File: src/rtl/divide_signed_pkg.sv
// Shared types for the iterative signed/unsigned divider (divide_signed).
package divide_signed_pkg;

  typedef enum logic [1:0] {
    DIV_IDLE,
    DIV_RUN,
    DIV_FIX
  } div_state_e;

  // Width of the step counter that runs W-1..0; at least one bit.
  function automatic int div_cnt_w(input int w);
    return (w <= 2) ? 1 : $clog2(w);
  endfunction

endpackage

File: src/rtl/divide_signed_if.sv
// stb/ack request bus of the divider: operands in, quotient/remainder out.
interface divide_signed_if #(
  parameter int W = 32
);
  logic [W-1:0] a;
  logic [W-1:0] b;
  logic         sgn;
  logic         stb;
  logic         ack;
  logic [W-1:0] q;
  logic [W-1:0] r;

  modport master (output a, b, sgn, stb, input ack, q, r);
  modport slave  (input a, b, sgn, stb, output ack, q, r);
endinterface

File: src/rtl/divide_signed_step.sv
// One restoring division iteration: shift in a dividend bit, subtract if it fits.
module divide_signed_step #(
  parameter int W = 32
) (
  input  logic [W-1:0] rem,
  input  logic [W-1:0] dvd,
  input  logic [W-1:0] dvs,
  output logic [W-1:0] rem_n,
  output logic [W-2:0] dvd_n,
  output logic         qbit
);

  logic [W:0] rem_sh;

  assign rem_sh = {rem, dvd[W-1]};
  assign qbit   = (rem_sh >= {1'b0, dvs});
  // The remainder after a step is always below the divisor, so W bits hold it.
  assign rem_n  = qbit ? W'(rem_sh - {1'b0, dvs}) : rem_sh[W-1:0];
  // Caller appends qbit as the new LSB of the dividend/quotient register.
  assign dvd_n  = dvd[W-2:0];

endmodule

File: src/rtl/divide_signed.sv
// Radix-2 restoring divider for DIV/DIVU/REM/REMU, one quotient bit per cycle.
// Optional macro DIVIDE_FAST_ZERO_EN: divide-by-zero skips RUN and goes straight to FIX.
module divide_signed
  import divide_signed_pkg::*;
#(
  parameter int W = 32
) (
  input  logic            clk,
  input  logic            rst,
  divide_signed_if.slave  bus
);

  localparam int CW = div_cnt_w(W);

  div_state_e    state_q, state_d;
  logic [CW-1:0] cnt_q, cnt_d;
  logic          ack_q, ack_d;
  logic [W-1:0]  q_q, q_d;
  logic [W-1:0]  r_q, r_d;
  logic [W-1:0]  rem_q, rem_d;
  logic [W-1:0]  dvd_q, dvd_d;
  logic [W-1:0]  dvs_q, dvs_d;
  logic          neg_q_q, neg_q_d;
  logic          neg_r_q, neg_r_d;

  logic          accept;
  logic          b_zero;
  logic [W-1:0]  stp_rem_n;
  logic [W-2:0]  stp_dvd_n;
  logic          stp_qbit;

  // Magnitude of a possibly-signed operand; |INT_MIN| wraps to 2^(W-1) exactly.
  function automatic logic [W-1:0] abs_w(input logic [W-1:0] x, input logic s);
    return (s && x[W-1]) ? -x : x;
  endfunction

  function automatic logic [W-1:0] neg_w(input logic [W-1:0] x, input logic en);
    return en ? -x : x;
  endfunction

  divide_signed_step #(.W(W)) u_step (
    .rem   (rem_q),
    .dvd   (dvd_q),
    .dvs   (dvs_q),
    .rem_n (stp_rem_n),
    .dvd_n (stp_dvd_n),
    .qbit  (stp_qbit)
  );

  assign accept = bus.stb && (state_q == DIV_IDLE);
  assign b_zero = (bus.b == '0);

  always_comb begin
    state_d = state_q;
    cnt_d   = cnt_q;
    ack_d   = 1'b0;
    q_d     = q_q;
    r_d     = r_q;
    rem_d   = rem_q;
    dvd_d   = dvd_q;
    dvs_d   = dvs_q;
    neg_q_d = neg_q_q;
    neg_r_d = neg_r_q;
    unique case (state_q)
      DIV_IDLE: begin
        if (accept) begin
          dvd_d   = abs_w(bus.a, bus.sgn);
          dvs_d   = abs_w(bus.b, bus.sgn);
          rem_d   = '0;
          // A zero divisor leaves the all-ones quotient un-negated.
          neg_q_d = bus.sgn & (bus.a[W-1] ^ bus.b[W-1]) & ~b_zero;
          neg_r_d = bus.sgn & bus.a[W-1];
          cnt_d   = CW'(W - 1);
          state_d = DIV_RUN;
`ifdef DIVIDE_FAST_ZERO_EN
          if (b_zero) begin
            dvd_d   = '1;
            rem_d   = abs_w(bus.a, bus.sgn);
            state_d = DIV_FIX;
          end
`endif
        end
      end
      DIV_RUN: begin
        rem_d = stp_rem_n;
        dvd_d = {stp_dvd_n, stp_qbit};
        if (cnt_q == '0) begin
          state_d = DIV_FIX;
        end else begin
          cnt_d = cnt_q - CW'(1);
        end
      end
      DIV_FIX: begin
        q_d     = neg_w(dvd_q, neg_q_q);
        r_d     = neg_w(rem_q, neg_r_q);
        ack_d   = 1'b1;
        state_d = DIV_IDLE;
      end
      default: state_d = DIV_IDLE;
    endcase
  end

  // Control and visible results: reset clears them and aborts any operation.
  always_ff @(posedge clk) begin
    if (rst) begin
      state_q <= DIV_IDLE;
      cnt_q   <= '0;
      ack_q   <= 1'b0;
      q_q     <= '0;
      r_q     <= '0;
    end else begin
      state_q <= state_d;
      cnt_q   <= cnt_d;
      ack_q   <= ack_d;
      q_q     <= q_d;
      r_q     <= r_d;
    end
  end

  // Working datapath: always reloaded on accept, so no reset needed.
  always_ff @(posedge clk) begin
    rem_q   <= rem_d;
    dvd_q   <= dvd_d;
    dvs_q   <= dvs_d;
    neg_q_q <= neg_q_d;
    neg_r_q <= neg_r_d;
  end

  assign bus.ack = ack_q;
  assign bus.q   = q_q;
  assign bus.r   = r_q;

endmodule

File: src/flat_wrapper.sv
// flat-port wrapper written by rule: the top's interface ports become plain ports
module divide_signed_flat import divide_signed_pkg::*;
#(
  parameter int W = 32
)
  (clk, rst, bus_a, bus_b, bus_sgn, bus_stb, bus_ack, bus_q, bus_r);
  divide_signed_if #(.W(W)) bus_i ();
  input  logic clk;
  input  logic rst;
  input wire logic [$bits(bus_i.a)-1:0] bus_a;
  input wire logic [$bits(bus_i.b)-1:0] bus_b;
  input wire logic [$bits(bus_i.sgn)-1:0] bus_sgn;
  input wire logic [$bits(bus_i.stb)-1:0] bus_stb;
  output wire logic [$bits(bus_i.ack)-1:0] bus_ack;
  output wire logic [$bits(bus_i.q)-1:0] bus_q;
  output wire logic [$bits(bus_i.r)-1:0] bus_r;
  assign bus_i.a = bus_a;
  assign bus_i.b = bus_b;
  assign bus_i.sgn = bus_sgn;
  assign bus_i.stb = bus_stb;
  assign bus_ack = bus_i.ack;
  assign bus_q = bus_i.q;
  assign bus_r = bus_i.r;
  divide_signed #(.W(W)) u_core (.clk(clk), .rst(rst), .bus(bus_i));
endmodule
File: config.mk
export PLATFORM = ihp-sg13g2
export DESIGN_NAME = divide_signed_flat
export DESIGN_NICKNAME = d
export VERILOG_FILES = /design/src/rtl/divide_signed_pkg.sv /design/src/rtl/divide_signed_if.sv /design/src/rtl/divide_signed_step.sv /design/src/rtl/divide_signed.sv /design/src/flat_wrapper.sv
export SDC_FILE = /design/constraint.sdc
export NUM_CORES = 1
export LEC_CHECK = 0
export BUFFER_PORTS_ARGS = -buffer_cell sg13g2_buf_2
export CORE_MARGIN = 20
export CORE_UTILIZATION = 50
export CTS_BUF_LIST = sg13g2_buf_4
export CTS_CLUSTER_DIAMETER = 60
export CTS_CLUSTER_SIZE = 4
export DETAILED_ROUTE_END_ITERATION = 10
export GPL_ROUTABILITY_DRIVEN = 0
export GPL_TIMING_DRIVEN = 0
export PLACE_DENSITY = 0.77
export SLEW_MARGIN = 20
export SYNTH_ARGS = -nofsm -noshare
export SYNTH_HDL_FRONTEND = slang
export SYNTH_SLANG_ARGS = --single-unit
File: constraint.sdc
create_clock -name clk -period 2.6 [get_ports clk]
set_input_delay 0.52 -clock clk [delete_from_list [all_inputs] [get_ports clk]]
set_output_delay 0.52 -clock clk [all_outputs]
set_load 0.05 [all_outputs]
==> results.py, run 1 <==
metrics = {
    "sta": {
        "maxSlewHeadroom_pct": 87.0,
        "setup_violations": 0,
        "timing_hold_violations_final": 0,
        "fin_crit_ns": 2.46,
        "fmax_ghz": 0.406,
        "setup_tns_ns": 0,
        "drv_fanout": 1,
        "slew_violations": 0,
        "fin_skew_ns": 0.0159,
        "finalCritPeriodShare_pct": 94.7,
        "worst_pin_slew_ns": 0.325,
    },
    "min_path": {
        "hold_path.class": "flop to flop",
        "holdPathStages": 2,
        "min_to": "u_core.dvd_q[7]",
        "hp-start": "u_core.dvd_q[7]",
    },
    "detailed_routing": {
        "viasPerCell": 5.82,
        "first_pass_iters": 5,
        "vias": 11500,
        "routed_wl_mm": 51.5,
        "drt_iter0_markers": 633,
        "drt.antenna.violating_nets": 0,
        "drc": 0,
        "wl_per_cell_um": 26.1,
    },
    "global_routing": {
        "track_usage_pct": 10.9,
        "antenna_found_initial": 0,
        "grt_max_degree": 17,
        "overflow": 0,
        "grt_pass1_vias": 11200,
        "grt_pass1_wl_mm": 77.3,
    },
    "clocking": {
        "cts_root_buf": "buf_4",
        "cts_buffer_depth": 3,
        "cts.htree.levels": 5,
        "cts_hold_buf": 0,
        "cts_buffers": 49,
        "cts_sinks": 170,
        "cts_tree": "done",
        "clock_latency_ns": 0.40,
        "clk_pin_slew_ns": 0.04,
    },
    "die": {
        "fp-row-count": 53,
        "io_pins": 133,
        "design.die.area_um2": 60900,
        "die_y_um": 247,
        "die_w_um": 247,
        "initial_core_util_pct": 51.7,
        "nWellTaps": 0,
        "core_um2": 41400,
    },
    "synth": {
        "syn_inst": 1526,
        "ys_types": 36,
        "netlist_area_um2": 21400,
        "ys.flop_type": "dfrbpq_1",
        "synth_seq_area_share_pct": 39.0,
        "ys_seq_elements": 170,
        "ys_warn_count": 1,
        "avgSynthCellArea_um2": 14.0,
        "yosys.area.top_type": "dfrbpq_1",
        "synthTopCellsByArea": "dfrbpq_1 39%, o21ai_1 8.0%, xnor2_1 7.7%",
        "synth_top_area_share_pct": 39.0,
    },
    "run_status": {
        "failed_checks": "fanout limit",
        "run_status": "finished with violations",
    },
    "layout": {
        "nets": 2032,
        "drive_gt1_share_pct": 13.1,
        "antenna_cells": 0,
        "area_delta_synth_final_pct": 18.5,
        "fin_util_pct": 61.2,
    },
    "worst_setup_path": {
        "start_kind": "flop",
        "worstSetupPathType": "flop to flop",
        "reg2reg_to": "u_core.rem_q[20]",
        "slowest_delay_ns": 0.28,
        "crit_path_cell_trace": "buf_2 > buf_1 > nand2b_1 > nand4_1 > nor4_1 > a21o_1 > a22oi_1 > or3_1 > o21ai_1 > buf_8 > buf_8 > nand4_1 > xnor2_1 > o21ai_1",
        "slowest_stage": "nor4_1",
        "reg2reg_depth": 14,
        "r2r_slack_ns": 0.14,
        "crit_fanout": 8,
        "worst_setup_path_end_kind": "flop",
        "r2r-start": "u_core.rem_q[20]",
        "crit_arrival_ns": 2.71,
        "required_ns": 2.84,
    },
    "pwr": {
        "power.leakage_nw": 1110,
        "ir_worst_vdd_mv": 4.73,
        "power_density_nw_per_um2": 277,
    },
    "placed_design": {
        "io_buffers": 130,
        "dpl.hpwl_mm": 42.1,
    },
    "job": {
        "drv_cap": 0,
    },
}
## cell type report
cell class / instances / area [um^2]
Fill cell: 2276 / 16000
Multi-Input combinational cell: 1154 / 11500
Sequential cell: 170 / 8330
Timing Repair Buffer: 219 / 1890
Buffer: 134 / 1260
Tie cell: 170 / 1230
Clock buffer: 49 / 711
Inverter: 66 / 359
Clock inverter: 10 / 54.4
## repair_timing
item	4_1_cts	5_1_grt
gates resized for setup	10	14
pin swaps	0	12
gates cloned	0	0
endpoints found under the hold margin	0	0
setup endpoints to repair	22	29
setup buffers	0	10
## cells in the final DEF, fill, tap and decap left out, drive strengths merged
cell type / instances
xor2: 69
a21o: 13
xnor2: 113
a21oi: 78
o21ai: 189
nor3: 70
or3: 7
dfrbpq: 170
nand3b: 5
nor2b: 42
nand2: 191
and2: 14
and4: 8
nand4: 18
a221oi: 11
or2: 19
nor4: 34
mux2: 3
or4: 8
buf: 402
nand3: 23
inv: 76
a22oi: 34
tiehi: 170
nand2b: 51
nor2: 152
and3: 2
## stage by stage
stage | total power, mW | cell area, um^2 | hold WS (ns) | worst slack, ns | instances
after CTS | 6.97 | 25100 | 0.288 | 0.00380 | 1963
after detailed placement | 5.62 | 24300 | 0.284 | -0.336 | 1904
after global routing | 7.31 | 25300 | 0.269 | -0.0126 | 1972
final | 7.01 | 25300 | 0.301 | 0.138 | 1972
after global placement | 5.50 | 23800 | 0.272 | -0.280 | 1825
after floorplan | 5.12 | 22600 | 0.263 | 0.329 | 1695
## Yosys cell counts (8+ instances only)
cell        n
nand2_1   191
o21ai_1   189
dfrbpq_1  170
nor2_1    152
xnor2_1   113
buf_1      96
a21oi_1    76
xor2_1     69
nor3_1     68
inv_1      66
nand2b_1   49
nor2b_1    39
a22oi_1    34
nor4_1     25
nand3_1    23
or2_1      19
buf_2      18
nand4_1    18
and2_1     14
a21o_1     13
buf_4      13
a221oi_1   11
nor4_2      9
and4_1      8
or4_1       8
## report_power, final
part | total [mW] | switching [mW] | internal [mW]
registers | 4.06 | 0.173 | 3.89
clock network | 1.38 | 0.681 | 0.701
logic | 1.57 | 0.951 | 0.618
## metal layers
layer	up-vias	routed length, um	track usage (%)
Metal3	369	23400	18.0
Metal2	5157	25900	26.3
Metal5	-	119	0
Metal1	5937	-	-
Metal4	15	2060	0.0428
## registers in the layout, indices dropped and copies added, names as in the netlist
register and cells:
u_core.bus.r 32, u_core.cnt_q 5, u_core.rem_q 32, u_core.state_q 2, u_core.neg_r_q 1, u_core.bus.q 32
u_core.dvs_q 32, u_core.dvd_q 32, u_core.neg_q_q 1, u_core.bus.ack 1
## kinds of logic (layout without fill, tap and decap cells)
| group | Yosys count | count (layout) | synth area share, % |
|---|---|---|---|
| multiplexers | 3 | 3 | 0.255 |
| other | 1 | 170 | 0.0340 |
| flip-flops | 170 | 170 | 39.0 |
| buffers and inverters | 201 | 478 | 7.58 |
| AO/OA/AOI/OAI | 325 | 325 | 14.6 |
| AND/OR/NAND/NOR | 644 | 644 | 26.2 |
| XOR/XNOR | 182 | 182 | 12.4 |
## how the worst max path moves through the flow
| stage | from | slack, ns | end | cells past startpoint |
|---|---|---|---|---|
| 3_3_place_gp | bus_b[0] | -0.28 | u_core.dvs_q[31] | 13 |
| 4_1_cts | u_core.rem_q[0] | 0.004 | u_core.rem_q[29] | 18 |
| 2_1_floorplan | bus_a[1] | 0.33 | u_core.dvd_q[30] | 12 |
| 6_report | u_core.rem_q[20] | 0.14 | u_core.rem_q[20] | 14 |
| 3_5_place_dp | bus_b[0] | -0.34 | u_core.dvs_q[31] | 13 |
| 5_1_grt | u_core.dvs_q[8] | -0.01 | u_core.rem_q[20] | 16 |
## worst max-delay path, delay by kind of cell, from the launching register on
family | cells | cell delay (ns)
AOI/OAI and AO/OA | 4 | 0.58
xor gates and xnor gates | 1 | 0.14
buffers and inverters | 4 | 0.48
DFF | 1 | 0.21
and+or+nand+nor | 5 | 0.89
No activity file was read; power rests on OpenSTA's default activity.
==> run 2: changes to the inputs <==
--- a/config.mk
+++ b/config.mk
@@ -5,6 +5,7 @@
 export SDC_FILE = /design/constraint.sdc
 export NUM_CORES = 1
 export LEC_CHECK = 0
+export ABC_AREA = 1
 export BUFFER_PORTS_ARGS = -buffer_cell sg13g2_buf_2
 export CORE_MARGIN = 20
 export CORE_UTILIZATION = 50
@@ -14,7 +15,7 @@
 export DETAILED_ROUTE_END_ITERATION = 10
 export GPL_ROUTABILITY_DRIVEN = 0
 export GPL_TIMING_DRIVEN = 0
-export PLACE_DENSITY = 0.77
+export PLACE_DENSITY = 0.78
 export SLEW_MARGIN = 20
 export SYNTH_ARGS = -nofsm -noshare
 export SYNTH_HDL_FRONTEND = slang
==> run 2 against run 1 <==
Compared with the run above:
- the flow finishes with violations (fanout limit, setup timing)
- sequential cell count did not move
- non-clock buffer count rose by 293
- wire length rose by 18%
- critical path depth rose by 29
- register-to-register slack got worse by 0.98 ns
- worst setup slack got worse by 0.98 ns
- maximum frequency fell by 28%
- area after synthesis fell by 5.8%
- clock-buffer cell count did not move
- synthesized cell count fell by 6.8%
- clock skew rose by 0.012 ns
- critical path type unchanged
- largest cell class unchanged
- largest power group is now combinational cells
==> results.py, run 2 <==
metrics = {
    "run_status": {
        "run_status": "finished with violations",
        "failed_checks": "fanout limit, setup timing",
    },
    "worst_setup_path": {
        "crit_top_cell": "nand2_2",
        "slowest_stage": "dfrbpq_2",
        "start_kind": "flop",
        "r2r-start": "u_core.rem_q[0]",
        "required_ns": 2.87,
        "reg2reg_depth": 43,
        "crit_fanout": 8,
        "reg2reg_to": "u_core.rem_q[27]",
        "crit_end": "u_core.rem_q[27]",
        "r2r_slack_ns": -0.84,
        "slowest_delay_ns": 0.25,
        "worstSetupPathType": "flop to flop",
        "crit_start": "u_core.rem_q[0]",
        "crit_arrival_ns": 3.71,
        "worst_setup_path_end_kind": "flop",
    },
    "sta": {
        "maxSlewHeadroom_pct": 86.9,
        "drv_fanout": 1,
        "rsz0062_at_grt": "true",
        "worst_pin_slew_ns": 0.329,
        "timing_hold_violations_final": 0,
        "fin_crit_ns": 3.44,
        "slew_violations": 0,
        "fmax_ghz": 0.291,
        "fin_skew_ns": 0.0275,
        "finalCritPeriodShare_pct": 132,
        "setup_violations": 66,
        "fin_ws_ns": -0.838,
    },
    "detailed_routing": {
        "routed_wl_mm": 60.7,
        "vias": 13100,
        "wl_per_cell_um": 27.3,
        "drt_iter0_markers": 1311,
        "viasPerCell": 5.90,
        "metal4_length_mm": 8.74,
        "first_pass_iters": 5,
        "drc": 0,
        "drt.antenna.violating_nets": 0,
        "routedLengthmetal2_mm": 29.2,
        "wl_metal3_mm": 22.5,
    },
    "layout": {
        "antenna_cells": 0,
        "drive_gt1_share_pct": 19.0,
        "fin_util_pct": 69.8,
        "mostFrequentLayoutCells": "458 x buf_1, 208 x nand2_1, 170 x tiehi, 161 x dfrbpq_1, 146 x o21ai_1",
        "final_common_cell": "buf_1",
        "nets": 2282,
        "area_delta_synth_final_pct": 36.4,
        "stdcell_count": 2223,
    },
    "synth": {
        "netlist_area_um2": 20100,
        "ys_seq_elements": 170,
        "yosysMostFrequentCell": "nand2_1",
        "synth_seq_area_share_pct": 41.4,
        "synth_top_area_share_pct": 41.4,
        "avgSynthCellArea_um2": 14.2,
        "ys_types": 36,
        "yosys.area.top_type": "dfrbpq_1",
        "synthTopCellsByCount": "229 x nand2_1, 170 x dfrbpq_1, 158 x nor2_1",
        "synthTopCellsByArea": "dfrbpq_1 41%, nand2_1 8.3%, xnor2_1 7.9%",
        "ys_warn_count": 1,
        "ys.flop_type": "dfrbpq_1",
        "yosys.area_share.simple_pct": 23.5,
        "muxShareOfSynthArea_pct": 0,
        "syn_inst": 1422,
        "post_synth_xor_area_fraction_pct": 10.3,
        "synth_compound_area_share_pct": 15.8,
        "synth_comb_area_leader": "simple AND/OR/NAND/NOR gates",
    },
    "die": {
        "die_w_um": 241,
        "design.die.area_um2": 57900,
        "io_pins": 133,
        "nWellTaps": 0,
        "core_um2": 39300,
        "fp-row-count": 52,
        "initial_core_util_pct": 51.2,
        "die_y_um": 241,
    },
    "clocking": {
        "cts_sinks": 170,
        "cts_tree": "done",
        "cts_root_buf": "buf_4",
        "cts_buffer_depth": 3,
        "cts_buffers": 49,
        "cts.htree.levels": 5,
        "clock_latency_ns": 0.41,
        "clk_pin_slew_ns": 0.04,
        "cts_hold_buf": 0,
    },
    "global_routing": {
        "overflow": 0,
        "grtUsagemetal4_pct": 3.60,
        "track_usage_pct": 13.3,
        "grt_pass1_wl_mm": 88.0,
        "grt_pass1_vias": 12300,
        "grt_max_degree": 17,
        "grt_busiest_layer": "Metal2",
        "antenna_found_initial": 0,
        "use_metal2_pct": 34.4,
        "gr-usage-metal3_pct": 17.4,
    },
    "job": {
        "drv_cap": 0,
    },
    "min_path": {
        "hold_path.class": "flop to flop",
    },
    "placed_design": {
        "dpl.hpwl_mm": 36.0,
        "io_buffers": 131,
        "place_inst": 1787,
    },
    "pwr": {
        "power_density_nw_per_um2": 439,
        "ir_worst_vdd_mv": 9.01,
        "power.leakage_nw": 946,
    },
}
## run 2: cell count changes in the layout (fill, tap and decap cells not counted), moves of 18 or more
cell | before | now
buf_1 | 171 | 458
nor3_1 | 68 | 1
nand2_2 | 0 | 56
inv_1 | 76 | 119
nor2_2 | 0 | 43
o21ai_1 | 189 | 146
xor2_1 | 69 | 33
a22oi_1 | 34 | 65
nand2b_1 | 49 | 22
a21oi_2 | 3 | 26
nor2b_1 | 38 | 17
nor4_1 | 20 | 1
nand4_1 | 18 | 0
## run 2: how the worst min path moves through the flow
| stage | from | endpoint | slack (ns) | depth (start not counted) |
|---|---|---|---|---|
| final | u_core.bus.q[24] | u_core.bus.q[24] | 0.31 | 2 |
| after global routing | bus_b[12] | u_core.dvs_q[12] | 0.27 | 3 |
| after CTS | bus_b[0] | u_core.dvs_q[0] | 0.26 | 3 |
| after detailed placement | u_core.bus.q[16] | u_core.bus.q[16] | 0.30 | 2 |
| after global placement | u_core.rem_q[29] | u_core.rem_q[29] | 0.29 | 2 |
| after floorplan | u_core.rem_q[29] | u_core.rem_q[29] | 0.28 | 2 |
## run 2: layout make-up
class,instances,area (um^2)
Buffer,71,920
Sequential cell,170,8340
Multi-Input combinational cell,1042,10200
Tie cell,170,1230
Clock buffer,49,711
Clock inverter,11,59.9
Inverter,135,894
Fill cell,1788,11900
Timing Repair Buffer,575,5080
## run 2: logic make-up (layout without fill, tap and decap cells)
logic type	count (synthesis)	after routing
AO/OA/AOI/OAI	329	329
other	1	170
AND/OR/NAND/NOR	570	570
flip-flops	170	170
XOR/XNOR	143	143
buffers and inverters	209	841
## run 2: per-stage QoR
| stage | cell area (um^2) | setup WS, ns | power [mW] | setup TNS (ns) | hold slack [ns] |
|---|---|---|---|---|---|
| after CTS | 26900 | -0.409 | 11.3 | -16.15 | 0.263 |
| after floorplan | 21400 | -0.195 | 7.41 | -0.748 | 0.280 |
| after global routing | 27500 | -1.03 | 12.5 | -46.09 | 0.274 |
| final | 27500 | -0.838 | 12.0 | -34.94 | 0.311 |
| after detailed placement | 23100 | -0.970 | 8.30 | -36.92 | 0.299 |
| after global placement | 22600 | -0.763 | 8.10 | -15.25 | 0.291 |
## run 2: metal layers
| metal | vias to the layer above | share of wire (%) |
|---|---|---|
| Metal3 | 1071 | 37 |
| Metal5 | - | 0.30 |
| Metal1 | 6149 | - |
| Metal4 | 38 | 14 |
| Metal2 | 5859 | 48 |
## run 2: power breakdown
| part | total, mW | internal (mW) | switching (mW) |
|---|---|---|---|
| combinational | 5.93 | 2.79 | 3.14 |
| sequential | 4.66 | 4.29 | 0.373 |
| clock | 1.45 | 0.704 | 0.749 |
## run 2: worst max-delay path: cells and delay by family, from the launching register on
kind / cells / cell delay (ns)
and+or+nand+nor: 28 / 1.78
buffers and inverters: 11 / 0.97
AOI/OAI and AO/OA: 4 / 0.29
DFF: 1 / 0.25
## run 2: timing repair
action	4_1_cts	5_1_grt
resized for setup	68	70
hold endpoints to repair	0	0
pin swaps	45	87
setup buffers	393	123
setup endpoints to repair	52	73
==> run 3: changes to the inputs <==
==> constraint.sdc (replaced) <==
create_clock -name clk -period 4.44 [get_ports clk]
set_input_delay 0.888 -clock clk [delete_from_list [all_inputs] [get_ports clk]]
set_output_delay 0.888 -clock clk [all_outputs]
set_load 0.05 [all_outputs]
==> run 3 against run 2 <==
Compared with the run above:
- the flow finishes with violations (fanout limit)
- register-to-register slack better by 1.6 ns
- first-iteration DRC count decreased by 55%
- maximum frequency is 7.2% lower
- clock-buffer cell count did not move
- combinational power fell by 64%
- global-route usage down 3.2 points
- worst hold slack lost 0.0024 ns
- non-clock buffer count fell by 376
- die area did not move
- clock skew fell by 0.014 ns
- largest power group is now sequential cells
==> results.py, run 3 (synthesis results as in run 2) <==
metrics = {
    "run_status": {
        "run_status": "finished with violations",
        "failed_checks": "fanout limit",
    },
    "detailed_routing": {
        "wl_per_cell_um": 24.0,
        "first_pass_iters": 5,
        "vias": 10300,
        "routed_wl_mm": 44.4,
        "viasPerCell": 5.55,
        "drt.antenna.violating_nets": 0,
        "drt_iter0_markers": 585,
        "drc": 0,
    },
    "worst_setup_path": {
        "slowest_stage": "dfrbpq_1",
        "reg2reg_to": "u_core.rem_q[23]",
        "r2r-start": "u_core.rem_q[0]",
        "worstSetupPathType": "flop to flop",
        "crit_top_cell": "nand2_2",
        "cp.buffers_inverters": 6,
        "r2r_slack_ns": 0.73,
        "required_ns": 4.70,
        "reg2reg_depth": 37,
        "worst_setup_path_end_kind": "flop",
        "slowest_delay_ns": 0.35,
        "crit_fanout": 8,
        "start_kind": "flop",
        "critPathTopFamily": "simple AND/OR/NAND/NOR gates",
        "crit_arrival_ns": 3.96,
    },
    "sta": {
        "finalCritPeriodShare_pct": 83.5,
        "rsz0062_at_grt": "false",
        "slew_violations": 0,
        "timing_hold_violations_final": 0,
        "maxSlewHeadroom_pct": 87.0,
        "fmax_ghz": 0.270,
        "setup_tns_ns": 0,
        "fin_crit_ns": 3.71,
        "worst_pin_slew_ns": 0.326,
        "drv_fanout": 1,
        "setup_violations": 0,
        "fin_skew_ns": 0.0132,
    },
    "layout": {
        "mostFrequentLayoutCells": "229 x nand2_1, 170 x dfrbpq_1, 170 x tiehi, 158 x nor2_1, 146 x o21ai_1",
        "area.sequential_um2": 8330,
        "area_delta_synth_final_pct": 18.1,
        "final_common_cell": "nand2_1",
        "multi_input_area_um2": 9990,
        "drive_gt1_share_pct": 17.4,
        "fillers": 2144,
        "antenna_cells": 0,
        "nets": 1906,
        "fin_area_um2": 23800,
    },
    "clocking": {
        "cts_hold_buf": 0,
        "cts_tree": "done",
        "cts.htree.levels": 5,
        "cts_root_buf": "buf_4",
        "cts_setup_buffers": 0,
        "cts_buffer_depth": 3,
        "clk_pin_slew_ns": 0.05,
        "cts_sinks": 170,
        "cts_buffers": 49,
        "clock_latency_ns": 0.40,
        "ctsResizeCount": 0,
    },
    "pwr": {
        "power_density_nw_per_um2": 238,
        "combinationalPowerShare_pct": 38.1,
        "power_frac_clock_pct": 14.2,
        "netSwitchingPower_mw": 1.86,
        "intPower_mw": 3.81,
        "p_total_mw": 5.67,
        "ir_worst_vdd_mv": 9.13,
        "swShare_pct": 32.8,
        "seqPwrFrac_pct": 47.7,
        "power.leakage_nw": 1090,
    },
    "die": {
        "fp-row-count": 52,
        "die_y_um": 241,
        "initial_core_util_pct": 51.2,
        "core_um2": 39300,
        "io_pins": 133,
        "nWellTaps": 0,
        "design.die.area_um2": 57900,
        "die_w_um": 241,
    },
    "min_path": {
        "holdPathStages": 2,
        "hp-start": "u_core.bus.q[15]",
        "min_to": "u_core.bus.q[15]",
        "hold_path.class": "flop to flop",
    },
    "global_routing": {
        "antenna_found_initial": 0,
        "grt_max_degree": 17,
        "track_usage_pct": 10.1,
        "grt_pass1_vias": 10100,
        "overflow": 0,
        "grt_pass1_wl_mm": 67.7,
    },
    "job": {
        "drv_cap": 0,
    },
    "placed_design": {
        "post_dp_cell_area_um2": 23000,
        "io_buffers": 131,
        "dpl.hpwl_mm": 35.9,
    },
}
-- run 3: worst max-delay path by stage --
stage,to,cells after the start,from,slack [ns]
global placement,u_core.neg_q_q,34,bus_b[1],0.80
finish,u_core.rem_q[23],37,u_core.rem_q[0],0.73
detailed placement,u_core.neg_q_q,34,bus_b[1],0.71
global route,u_core.rem_q[25],37,u_core.rem_q[0],0.39
CTS,u_core.rem_q[23],37,u_core.rem_q[0],0.77
floorplan,u_core.neg_q_q,33,bus_b[1],1.27
-- run 3: power by group through the flow --
stage / combinational (mW) / sequential (mW) / clock [mW]
global route: 2.37 / 2.73 / 0.885
finish: 2.16 / 2.70 / 0.804
CTS: 2.14 / 2.70 / 0.813
detailed placement: 2.13 / 2.73 / 0
floorplan: 1.59 / 2.75 / 0
global placement: 2.03 / 2.72 / 0
-- run 3: layout make-up --
cell class | instances | share of cell area, %
clock buffer | 49 | 2.99
clock inverter | 10 | 0.229
timing repair buffer | 196 | 6.98
multi-input combinational | 1042 | 42.0
buffer | 74 | 4.07
sequential | 170 | 35.0
inverter | 135 | 3.50
tie | 170 | 5.19
-- run 3: layer usage --
metal   track usage, %  up-vias  wire length [um]
Metal1               -     5390                 -
Metal2            25.0     4514             22600
Metal3            15.9      344             19600
Metal4           0.465        4              2210
Metal5               0        -                13
-- run 3: worst reg2reg max path, delay by kind of cell, from the launching register on --
| kind | cells | stage delay, ns |
|---|---|---|
| flops | 1 | 0.35 |
| compound gates | 4 | 0.44 |
| buf+inv | 6 | 0.90 |
| simple gates | 27 | 1.89 |
-- run 3: through the flow --
stage | util [%] | hold slack [ns] | worst slack, ns | std cells
finish | 60.4 | 0.309 | 0.734 | 1846
global route | 60.4 | 0.324 | 0.387 | 1846
CTS | 60.4 | 0.311 | 0.773 | 1846
detailed placement | 58.5 | 0.299 | 0.712 | 1787
global placement | 57.3 | 0.291 | 0.799 | 1722
floorplan | - | 0.280 | 1.27 | 1591
